--- config.mk ---
export PLATFORM = ihp-sg13g2
export DESIGN_NAME = uart_operand_sequencer
export DESIGN_NICKNAME = d
export VERILOG_FILES = /design/src/rtl/uart_seq_pkg.sv /design/src/rtl/uart_seq_timer.sv /design/src/rtl/uart_operand_sequencer.sv
export SDC_FILE = /design/constraint.sdc
export NUM_CORES = 1
export LEC_CHECK = 0
export ABC_AREA = 1
export BUFFER_PORTS_ARGS = -buffer_cell sg13g2_buf_1
export CAP_MARGIN = 20
export CORE_MARGIN = 30
export CORE_UTILIZATION = 29
export CTS_CLUSTER_SIZE = 5
export DETAILED_ROUTE_END_ITERATION = 16
export PLACE_DENSITY = 0.53
export SLEW_MARGIN = 40
export SYNTH_ARGS = -nofsm -noshare
export SYNTH_HDL_FRONTEND = slang
export SYNTH_SLANG_ARGS = --single-unit
--- constraint.sdc ---
create_clock -name clk_i -period 1.2 [get_ports clk_i]
set_clock_uncertainty 0.05 [all_clocks]
set_input_delay 0.18 -clock clk_i [delete_from_list [all_inputs] [get_ports clk_i]]
set_output_delay 0.18 -clock clk_i [all_outputs]
set_load 0.01 [all_outputs]
--- src/rtl/uart_seq_pkg.sv ---
// Shared definitions for the UART operand sequencer.
// Optional feature macro: UART_SEQ_TIMEOUT_EN widens the shared timer to 32 bits
// so it can also time out a missing second operand byte.
package uart_seq_pkg;

    typedef enum logic [2:0] {
        ST_IDLE   = 3'd0,
        ST_WAIT2  = 3'd1,
        ST_RAISE  = 3'd2,
        ST_SETTLE = 3'd3,
        ST_SEND   = 3'd4,
        ST_DRAIN  = 3'd5
    } seq_state_e;

    localparam logic FLAG_OP1 = 1'b0;
    localparam logic FLAG_OP2 = 1'b1;

`ifdef UART_SEQ_TIMEOUT_EN
    localparam int unsigned TMR_W = 32;
`else
    localparam int unsigned TMR_W = 4;
`endif

    // The timer reports terminal count while holding zero, so a wait of N
    // cycles is loaded as N-1. A zero wait still costs the one entry cycle.
    function automatic logic [TMR_W-1:0] settle_load(input logic [3:0] settle);
        logic [TMR_W-1:0] val;
        val = '0;
        if (settle != 4'd0) begin
            val = TMR_W'(settle - 4'd1);
        end
        return val;
    endfunction

endpackage

--- src/rtl/uart_seq_timer.sv ---
// Loadable down-counter with terminal-count flag. Holds at zero (no wrap).
// Shared by the result settle wait and, with UART_SEQ_TIMEOUT_EN, the
// second-operand timeout.
module uart_seq_timer #(
    parameter int unsigned W = 4
) (
    input  logic         clk_i,
    input  logic         rst_n_i,
    input  logic         load_i,
    input  logic [W-1:0] load_val_i,
    input  logic         dec_i,
    output logic         tc_o
);

    logic [W-1:0] cnt_q, cnt_d;

    // Load has priority over decrement; decrement stops at zero.
    always_comb begin
        cnt_d = cnt_q;
        if (load_i) begin
            cnt_d = load_val_i;
        end else if (dec_i && (cnt_q != '0)) begin
            cnt_d = cnt_q - W'(1);
        end
    end

    // Counter register.
    always_ff @(posedge clk_i or negedge rst_n_i) begin
        if (!rst_n_i) begin
            cnt_q <= '0;
        end else begin
            cnt_q <= cnt_d;
        end
    end

    assign tc_o = (cnt_q == '0);

endmodule

--- src/rtl/uart_operand_sequencer.sv ---
// UART operand sequencer: collects two operand bytes from the UART receiver,
// writes them into the register file, raises irq, waits for the handler's
// clear and sends the result byte through the UART transmitter.
// Optional feature macro: UART_SEQ_TIMEOUT_EN (abort a sequence whose second
// operand byte does not arrive within TIMEOUT_CYCLES).
//
// state     | meaning
// ----------+-------------------------------------------------------------
// ST_IDLE   | waiting for operand 1
// ST_WAIT2  | operand 1 written, waiting for operand 2
// ST_RAISE  | both operands written, irq held until irq_clear
// ST_SETTLE | letting the handler's result settle before sampling it
// ST_SEND   | result latched, waiting for the transmitter to go idle
// ST_DRAIN  | tx_start issued, waiting for the transmission to finish
module uart_operand_sequencer
    import uart_seq_pkg::*;
#(
    parameter logic [31:0] TIMEOUT_CYCLES = 32'd5_000_000,
    parameter logic [3:0]  TX_SETTLE      = 4'd2
) (
    input  logic       clk_i,
    input  logic       rst_n_i,
    input  logic       rx_valid_i,
    input  logic [7:0] rx_byte_i,
    input  logic       irq_clear_i,
    input  logic [7:0] result_data_i,
    input  logic       tx_busy_i,
    output logic       uart_signal_o,
    output logic       uart_flag_o,
    output logic [7:0] uart_rx_data_o,
    output logic       irq_o,
    output logic       tx_start_o,
    output logic [7:0] tx_data_o,
    output logic       overrun_o
);

    seq_state_e state_q, state_d;

    logic       sig_q, sig_d;
    logic       flag_q, flag_d;
    logic [7:0] rxd_q, rxd_d;
    logic       irq_q, irq_d;
    logic       txs_q, txs_d;
    logic [7:0] txd_q, txd_d;
    logic       ovr_q, ovr_d;
    logic       seen_busy_q, seen_busy_d;
    logic       drain_low_q, drain_low_d;

    logic             tmr_load;
    logic [TMR_W-1:0] tmr_val;
    logic             tmr_dec;
    logic             tmr_tc;

    uart_seq_timer #(
        .W (TMR_W)
    ) u_timer (
        .clk_i      (clk_i),
        .rst_n_i    (rst_n_i),
        .load_i     (tmr_load),
        .load_val_i (tmr_val),
        .dec_i      (tmr_dec),
        .tc_o       (tmr_tc)
    );

    // Next-state and registered-output logic for the sequence.
    always_comb begin
        state_d     = state_q;
        sig_d       = 1'b0;
        flag_d      = flag_q;
        rxd_d       = rxd_q;
        irq_d       = irq_q;
        txs_d       = 1'b0;
        txd_d       = txd_q;
        ovr_d       = ovr_q;
        seen_busy_d = seen_busy_q;
        drain_low_d = drain_low_q;
        tmr_load    = 1'b0;
        tmr_val     = settle_load(TX_SETTLE);
        tmr_dec     = 1'b0;

        // Any byte arriving after both operands are in is lost.
        if (rx_valid_i && (state_q inside {ST_RAISE, ST_SETTLE, ST_SEND, ST_DRAIN})) begin
            ovr_d = 1'b1;
        end

        case (state_q)
            ST_IDLE: begin
                if (rx_valid_i) begin
                    sig_d   = 1'b1;
                    flag_d  = FLAG_OP1;
                    rxd_d   = rx_byte_i;
                    state_d = ST_WAIT2;
`ifdef UART_SEQ_TIMEOUT_EN
                    tmr_load = 1'b1;
                    tmr_val  = TIMEOUT_CYCLES - 32'd1;
`endif
                end
            end

            ST_WAIT2: begin
                // A byte on the cycle right after the first strobe would
                // produce back-to-back strobes, so it is dropped as an overrun.
                if (rx_valid_i && !sig_q) begin
                    sig_d   = 1'b1;
                    flag_d  = FLAG_OP2;
                    rxd_d   = rx_byte_i;
                    state_d = ST_RAISE;
                end else begin
                    if (rx_valid_i) begin
                        ovr_d = 1'b1;
                    end
`ifdef UART_SEQ_TIMEOUT_EN
                    if (tmr_tc) begin
                        state_d = ST_IDLE;
                    end else begin
                        tmr_dec = 1'b1;
                    end
`endif
                end
            end

            ST_RAISE: begin
                if (irq_clear_i) begin
                    irq_d    = 1'b0;
                    state_d  = ST_SETTLE;
                    tmr_load = 1'b1;
                end else begin
                    irq_d = 1'b1;
                end
            end

            ST_SETTLE: begin
                // The last settle cycle samples the result and, if the
                // transmitter is free, starts it straight away.
                if (tmr_tc) begin
                    txd_d = result_data_i;
                    if (!tx_busy_i) begin
                        txs_d       = 1'b1;
                        seen_busy_d = 1'b0;
                        drain_low_d = 1'b0;
                        state_d     = ST_DRAIN;
                    end else begin
                        state_d = ST_SEND;
                    end
                end else begin
                    tmr_dec = 1'b1;
                end
            end

            ST_SEND: begin
                if (!tx_busy_i) begin
                    txs_d       = 1'b1;
                    seen_busy_d = 1'b0;
                    drain_low_d = 1'b0;
                    state_d     = ST_DRAIN;
                end
            end

            ST_DRAIN: begin
                // Done after a busy-then-idle transmitter, or after two idle
                // cycles if it never reports busy.
                if (tx_busy_i) begin
                    seen_busy_d = 1'b1;
                    drain_low_d = 1'b0;
                end else if (seen_busy_q || drain_low_q) begin
                    state_d = ST_IDLE;
                end else begin
                    drain_low_d = 1'b1;
                end
            end

            default: begin
                state_d = ST_IDLE;
                irq_d   = 1'b0;
            end
        endcase
    end

    // Sequence state and output registers.
    always_ff @(posedge clk_i or negedge rst_n_i) begin
        if (!rst_n_i) begin
            state_q     <= ST_IDLE;
            sig_q       <= 1'b0;
            flag_q      <= 1'b0;
            rxd_q       <= 8'h00;
            irq_q       <= 1'b0;
            txs_q       <= 1'b0;
            txd_q       <= 8'h00;
            ovr_q       <= 1'b0;
            seen_busy_q <= 1'b0;
            drain_low_q <= 1'b0;
        end else begin
            state_q     <= state_d;
            sig_q       <= sig_d;
            flag_q      <= flag_d;
            rxd_q       <= rxd_d;
            irq_q       <= irq_d;
            txs_q       <= txs_d;
            txd_q       <= txd_d;
            ovr_q       <= ovr_d;
            seen_busy_q <= seen_busy_d;
            drain_low_q <= drain_low_d;
        end
    end

    assign uart_signal_o  = sig_q;
    assign uart_flag_o    = flag_q;
    assign uart_rx_data_o = rxd_q;
    assign irq_o          = irq_q;
    assign tx_start_o     = txs_q;
    assign tx_data_o      = txd_q;
    assign overrun_o      = ovr_q;

endmodule

==> reports/metrics.csv, run 1 <==
metric;value;unit
Vias;1032;
# setup viols final;0;
Min Hold Slack;93.4;ps
MaxCap Viol Count;0;
final worst path period share;0.933;
Clock Pin Slew Worst Setup and Hold Paths;40;ps
Critical Path Stages;6;
synthesis-stage register bit count;30;
most frequent cells in the layout;buf_1, dfrbpq_1, nand2_1;
Antenna diodes;0;
CTS tree;done;
worst slew pin tran;248;ps
clock share of power;0.140;
height of the die;151;µm
num tapcells;0;
Syn Inst Count;125;
crit path capture;tx_data_o[7]$_DFFE_PN0P_;
f_max;893;MHz
CP startpoint;state_q[0]$_DFFE_PN0P_;
commonest non-fill, non-tap cell in the layout;buf_1;
slowest cell delay on critical path;260;ps
io pins;42;
max_slew headroom;0.901;
GRT Util Overall;0.0329;
clock tree root buffer cell;buf_4;
first-pass GRT wire length;7950;µm
Power per Cell Area;1270;nW/µm²
Die ar.;22900;µm²
sequential group share of total power;0.566;
dpl ws;71.9;ps
total power;3.73;mW
Worst Path Class, Setup;flop to flop;
Setup WS post-layout;80.3;ps
area of the multi-input gates;858;µm²
max-fanout violation count;0;
internal power;2.76;mW
Mapped Area;2420;µm²
Worst VDD drop;0.00548;V
Most common cell on crit path;nor2_2;
HPWL Detailed;4250;µm
Leak Pwr;342;nW
Comb power frac;0.293;
Die Wd;151;µm
Clock Latency Late Sink;220;ps
total gr overflow;0;
layout cell share with drive strength beyond 1;0.146;
endpoint type of the worst setup path;flop;
post-synth top area cell;dfrbpq_1;
Slew Limit Fails;0;
Layout area overhead;21.3;%
vias in the first global route;1075;
largest net degree at the start of global routing;9;
initial antenna violation count;0;
Non-Filler Cell Area, Final;2940;µm²
drt drc;0;
CP max FO;8;
NetSw;969;µW
routability cong.;0.500;
Rows;24;
crit-path cells;inv_2, nor2_2, nand2_2, nor2_2, buf_4, mux2_2;
Via density;5.58;
WL/cell;28.4;µm
fin nets;206;
reg2reg end;tx_data_o[7]$_DFFE_PN0P_;
average cell area after synthesis;19.4;µm²
Hold Fails Final Rpt;0;
Seq. cell area;1470;µm²
RSZ-0062 raised after global routing;false;
internal reg-to-reg setup slack;80;ps
top-area cell type share of the netlist area;0.607;
Req. time, crit path;1260;ps
DRT Metal2 WL;3050;µm
Metal4 wire len;45;µm
Crit-path slowest cell;dfrbpq_1;
Worst R2R Start;state_q[0]$_DFFE_PN0P_;
Worst EP arrival;1180;ps
Clock Sink Count;30;
Port Buffer Count;41;
DRT Wirelength;5260;µm
synthesized net count;146;
drt initial violations;43;
H-tree levels;3;
Yosys warning count;1;
routed length on Metal3;2160;µm
register area share after synthesis;0.607;
top cells by area, synth;dfrbpq_1, mux2_2, mux2_1;
WP buf/inv;2;
drt first pass iters;4;
CTS buffer count;9;
cell family with most CP delay;flip-flops;
post-route minimum period;1120;ps
Core ar.;8230;µm²
worst hold stages;2;
outcome;complete, no violations;
clock tree buffer depth;2;
starting density of the core;0.294;
worst min path class;input port to flop;
switching share of power;0.260;
filler instances;540;
Total Neg Setup Slack;0;ps
r2r worst-path depth;6;
crit path launch type;flop;
Routed Antenna Nets;0;
DP Area;2770;µm²
Synth cell types;19;
## sequential cells by signal, indices dropped and copies added (netlist names), 3 cells and up
register and flops:
state_q 3, tx_data_o 8, u_timer.cnt_q 4, uart_rx_data_o 8
## layout make-up
cell class	count	area share
Sequential cell	30	0.500
Multi-Input combinational cell	79	0.292
Clock inverter	2	0.00370
Clock buffer	9	0.0444
Inverter	15	0.0284
Timing Repair Buffer	50	0.131
## cells in the mapped netlist (all sizes together)
library cell	number
a21o	3
a21oi	6
a22oi	1
buf	1
dfrbpq	30
inv	15
mux2	16
nand2	20
nand3	7
nor2	14
nor2b	2
nor3	5
nor4	1
o21ai	4
## per-layer routing
metal   GRT usage  vias to the layer above  share of wire
Metal5          0                        -              0
Metal1          -                      554              -
Metal3     0.0498                       13           0.41
Metal4          0                        0         0.0086
Metal2     0.0862                      465           0.58
## worst min path at each step
stage,from,to
floorplan,tx_busy_i,tx_start_o$_DFF_PN0_
global placement,drain_low_q$_DFFE_PN0P_,drain_low_q$_DFFE_PN0P_
detailed placement,overrun_o$_DFF_PN0_,overrun_o$_DFF_PN0_
CTS,rx_byte_i[0],uart_rx_data_o[0]$_DFFE_PN0P_
global route,rx_byte_i[7],uart_rx_data_o[7]$_DFFE_PN0P_
finish,rx_byte_i[0],uart_rx_data_o[0]$_DFFE_PN0P_
## logic make-up (layout without fill, tap and decap cells)
kind of cell	Yosys count	count (layout)	synth area share
buf+inv	16	76	0.0405
flops	30	30	0.607
simple gates	49	49	0.169
mux	16	16	0.126
compound gates	14	14	0.0577
## power groups by stage
stage | logic [mW] | registers, mW | clock network (mW)
3_5_place_dp | 1.10 | 2.13 | 0
5_1_grt | 1.21 | 2.15 | 0.590
6_report | 1.09 | 2.11 | 0.524
4_1_cts | 1.11 | 2.12 | 0.541
3_3_place_gp | 1.09 | 2.12 | 0
2_1_floorplan | 0.647 | 2.16 | 0
## stage by stage
step,utilization,cells
global placement,0.337,171
floorplan,-,125
finish,0.357,185
global route,0.357,185
detailed placement,0.337,171
CTS,0.354,182
## timing repair
action,in CTS,in global routing
setup endpoints to repair,0,9
hold endpoints to repair,0,0
setup buffers,0,3
hold buffers,0,0
gates resized for setup,0,1
(Power assumes the default switching activity.)
==> run 2, diff against run 1 <==
--- a/config.mk
+++ b/config.mk
@@ -12,7 +12,6 @@
 export CORE_UTILIZATION = 29
 export CTS_CLUSTER_SIZE = 5
 export DETAILED_ROUTE_END_ITERATION = 16
-export PLACE_DENSITY = 0.53
 export SLEW_MARGIN = 40
 export SYNTH_ARGS = -nofsm -noshare
 export SYNTH_HDL_FRONTEND = slang
==> run 2 against run 1 <==
  * Die area stayed put
  * Final area is 0.37% higher
  * Count of clock-buffer cells in the layout stayed put
  * Total power is 1.0% lower
  * Maximum frequency is 3.1% higher
  * Critical path type unchanged
  * Largest power group unchanged
==> reports/metrics.csv, run 2 (same netlist as run 1, synthesis figures left out) <==
metric;value;unit
crit-path cells;nor2_1, nand3_1, nand3_1, buf_1, mux2_1;
Core ar.;8230;µm²
Power per Cell Area;1250;nW/µm²
CP max FO;7;
CTS buffer count;9;
endpoint type of the worst setup path;flop;
total power;3.69;mW
Post-Layout Cell Count;187;
starting density of the core;0.294;
Clock Latency Late Sink;210;ps
clock tree buffer depth;2;
clock tree root buffer cell;buf_4;
Port Buffer Count;41;
Clock Pin Slew Worst Setup and Hold Paths;40;ps
cell family with most CP delay;simple AND/OR/NAND/NOR gates;
num tapcells;0;
WP buf/inv;1;
drt first pass iters;4;
routed length on Metal3;2060;µm
DRT Wirelength;4910;µm
Slew Limit Fails;0;
Worst EP arrival;1140;ps
post-route minimum period;1090;ps
io pins;42;
r2r worst-path depth;5;
most frequent cells in the layout;buf_1, dfrbpq_1, nand2_1;
initial antenna violation count;0;
WL/cell;26.2;µm
max-fanout violation count;0;
drt initial violations;18;
Most common cell on crit path;nand3_1;
max_slew headroom;0.909;
Clock Sink Count;30;
Routed Antenna Nets;0;
f_max;921;MHz
reg2reg end;uart_rx_data_o[2]$_DFFE_PN0P_;
Resize count post-CTS;0;
drt drc;0;
Non-Filler Cell Area, Final;2950;µm²
commonest non-fill, non-tap cell in the layout;buf_1;
Hold Fails Final Rpt;0;
Worst R2R Start;state_q[1]$_DFFE_PN0P_;
Req. time, crit path;1250;ps
Rows;24;
Die Wd;151;µm
Crit-path slowest cell;dfrbpq_1;
internal reg-to-reg setup slack;110;ps
CTS tree;done;
height of the die;151;µm
Die ar.;22900;µm²
Via density;5.26;
crit path launch type;flop;
HPWL Detailed;4050;µm
Total Neg Setup Slack;0;ps
fin nets;208;
Worst VDD drop;0.0162;V
final worst path period share;0.905;
largest net degree at the start of global routing;9;
Worst Path Class, Setup;flop to flop;
worst min path class;input port to async pin;
Layout area overhead;21.8;%
Min Hold Slack;91.1;ps
vias in the first global route;1067;
total gr overflow;0;
Vias;984;
Leak Pwr;340;nW
worst slew pin tran;229;ps
# setup viols final;0;
layout cell share with drive strength beyond 1;0.139;
filler instances;549;
Setup WS post-layout;114;ps
total setup buffers inserted after CTS;0;
routability cong.;0.513;
Metal4 wire len;50;µm
dpl ws;122;ps
first-pass GRT wire length;7340;µm
outcome;complete, no violations;
DRT Metal2 WL;2790;µm
DP Area;2810;µm²
MaxCap Viol Count;0;
H-tree levels;3;
RSZ-0062 raised after global routing;false;
# hold bufs at CTS;0;
Antenna diodes;0;
Layout Utilization;0.358;
Placed Cells;176;
slowest cell delay on critical path;230;ps
GRT Util Overall;0.0309;
==> run 2: per-layer routing <==
| layer | part of all wire | up-vias | global-route usage |
|---|---|---|---|
| Metal5 | 0 | - | 0 |
| Metal4 | 0.010 | 0 | 0 |
| Metal3 | 0.42 | 6 | 0.0451 |
| Metal2 | 0.57 | 417 | 0.0831 |
| Metal1 | - | 561 | - |
==> run 2: worst max path at each step <==
stage                                       from  slack, ps                             to  cells past startpoint
final                     state_q[1]$_DFFE_PN0P_        110  uart_rx_data_o[2]$_DFFE_PN0P_                      5
after floorplan           state_q[0]$_DFFE_PN0P_        210       tx_data_o[0]$_DFFE_PN0P_                      5
after CTS                 state_q[1]$_DFFE_PN0P_        110  uart_rx_data_o[2]$_DFFE_PN0P_                      5
after detailed placement  state_q[1]$_DFFE_PN0P_        120  uart_rx_data_o[3]$_DFFE_PN0P_                      5
after global placement    state_q[1]$_DFFE_PN0P_        150  uart_rx_data_o[2]$_DFFE_PN0P_                      5
after global routing      state_q[1]$_DFFE_PN0P_         40  uart_rx_data_o[2]$_DFFE_PN0P_                      5
==> run 2: layout make-up <==
type                            count  area, µm²  share of cell area
Clock buffer                        9        131              0.0443
Clock inverter                      2       10.9             0.00369
Inverter                           15       83.5              0.0283
Multi-Input combinational cell     79        855               0.290
Sequential cell                    30       1470               0.498
Timing Repair Buffer               52        401               0.136
==> run 2: worst register-to-register path: cells and delay by family (launching register included) <==
kind / cells / stage delay (ps)
buffers and inverters: 1 / 160
multiplexers: 1 / 190
flip-flops: 1 / 230
AND/OR/NAND/NOR: 3 / 340
==> run 2: power by group <==
group          internal, mW  switching [mW]
sequential             1.94           0.150
clock                 0.278           0.237
combinational         0.547           0.544
total                  2.76           0.931
==> run 3, diff against run 2 <==
--- a/config.mk
+++ b/config.mk
@@ -10,7 +10,7 @@
 export CAP_MARGIN = 20
 export CORE_MARGIN = 30
 export CORE_UTILIZATION = 29
-export CTS_CLUSTER_SIZE = 5
+export CTS_BUF_LIST = sg13g2_buf_8
 export DETAILED_ROUTE_END_ITERATION = 16
 export SLEW_MARGIN = 40
 export SYNTH_ARGS = -nofsm -noshare
==> run 3 against run 2 <==
  * Critical path type unchanged
  * Via count down 0.20%
  * Clock power grew 62%
  * Sequential share of layout area fell by 1.3 points
  * Critical path depth did not move
  * Register-to-register slack is essentially flat
  * Global-route usage barely moved
  * Combinational power hardly changed
  * Hold slack improved by 52 ps
  * Maximum frequency up 0.28%
  * Sequential power is essentially flat
==> reports/metrics.csv, run 3 (same netlist as run 1, synthesis figures left out) <==
metric;value;unit
reg2reg end;uart_rx_data_o[2]$_DFFE_PN0P_;
routability cong.;0.513;
Via density;5.25;
Leak Pwr;338;nW
Layout area overhead;25.2;%
RSZ-0062 raised after global routing;false;
CTS buffer count;9;
Crit-path slowest cell;dfrbpq_1;
CP max FO;7;
Vias;982;
Metal4 wire len;26;µm
outcome;complete, no violations;
Routed Antenna Nets;0;
CTS tree;done;
crit-path cells;nor2_1, nand3_1, nand3_1, buf_1, mux2_1;
Port Buffer Count;41;
Resize count post-CTS;0;
Slew Limit Fails;0;
worst min path class;input port to async pin;
most frequent cells in the layout;buf_1, dfrbpq_1, nand2_1;
total setup buffers inserted after CTS;0;
fin nets;208;
# setup viols final;0;
H-tree levels;3;
# hold bufs at CTS;0;
HPWL Detailed;4050;µm
Rows;24;
DRT Wirelength;4910;µm
drt drc;0;
MaxCap Viol Count;0;
slowest cell delay on critical path;220;ps
worst slew pin tran;226;ps
first-pass GRT wire length;7320;µm
vias in the first global route;1065;
Worst EP arrival;1080;ps
largest net degree at the start of global routing;9;
Min Hold Slack;143;ps
Worst VDD drop;0.0193;V
r2r worst-path depth;5;
height of the die;151;µm
GRT Util Overall;0.0306;
starting density of the core;0.294;
final worst path period share;0.903;
Worst Path Class, Setup;flop to flop;
total gr overflow;0;
Clock Pin Slew Worst Setup and Hold Paths;20;ps
f_max;923;MHz
Die Wd;151;µm
internal reg-to-reg setup slack;120;ps
post-route minimum period;1080;ps
Worst R2R Start;state_q[1]$_DFFE_PN0P_;
DP Area;2810;µm²
Antenna diodes;0;
max-fanout violation count;0;
crit path launch type;flop;
Req. time, crit path;1200;ps
Clock Latency Late Sink;160;ps
initial antenna violation count;0;
endpoint type of the worst setup path;flop;
Die ar.;22900;µm²
drt initial violations;33;
layout cell share with drive strength beyond 1;0.139;
Total Neg Setup Slack;0;ps
Most common cell on crit path;nand3_1;
Core ar.;8230;µm²
drt first pass iters;4;
num tapcells;0;
area of the multi-input gates;855;µm²
clock tree root buffer cell;buf_8;
Seq. cell area;1470;µm²
routed length on Metal3;2050;µm
DRT Metal2 WL;2830;µm
max_slew headroom;0.910;
commonest non-fill, non-tap cell in the layout;buf_1;
Power per Cell Area;1320;nW/µm²
Clock Sink Count;30;
Hold Fails Final Rpt;0;
Non-Filler Cell Area, Final;3030;µm²
WL/cell;26.2;µm
clock tree buffer depth;2;
io pins;42;
filler instances;544;
## run 3: layout make-up
cell class,count,share of cell area
multi-input combinational,79,0.282
sequential,30,0.485
timing repair buffer,52,0.132
inverter,15,0.0275
clock buffer,9,0.0700
clock inverter,2,0.00359
## run 3: how the worst max path moves through the flow
stage,startpoint,to,slack (ps),cells past startpoint
4_1_cts,state_q[1]$_DFFE_PN0P_,uart_rx_data_o[2]$_DFFE_PN0P_,110,5
5_1_grt,state_q[1]$_DFFE_PN0P_,uart_rx_data_o[4]$_DFFE_PN0P_,40,5
6_report,state_q[1]$_DFFE_PN0P_,uart_rx_data_o[2]$_DFFE_PN0P_,120,5
2_1_floorplan,state_q[0]$_DFFE_PN0P_,tx_data_o[0]$_DFFE_PN0P_,210,5
3_3_place_gp,state_q[1]$_DFFE_PN0P_,uart_rx_data_o[2]$_DFFE_PN0P_,150,5
3_5_place_dp,state_q[1]$_DFFE_PN0P_,uart_rx_data_o[3]$_DFFE_PN0P_,120,5
## run 3: worst max-delay path, delay by kind of cell, from the launching register on
kind,cells,cell delay [ps]
multiplexers,1,190
buffers and inverters,1,160
AND/OR/NAND/NOR,3,340
flip-flops,1,220
## run 3: power by group
group,internal [mW],switching [mW]
Clock,0.553,0.280
Combinational,0.547,0.543
Sequential,1.94,0.150
## run 3: routing by layer
metal | global-route usage | part of all wire
Metal4 | 0 | 0.0053
Metal3 | 0.0465 | 0.42
Metal5 | 0 | 0
Metal2 | 0.0798 | 0.58
## run 3: metrics by stage
stage                     setup slack, ps  utilization  std cells  power, mW
after global routing                 39.3        0.368        187       4.25
after detailed placement              122        0.341        176       3.23
after CTS                             108        0.368        187       4.08
after floorplan                       207            -        125       2.80
after global placement                150        0.341        176       3.22
final                                 117        0.368        187       4.01
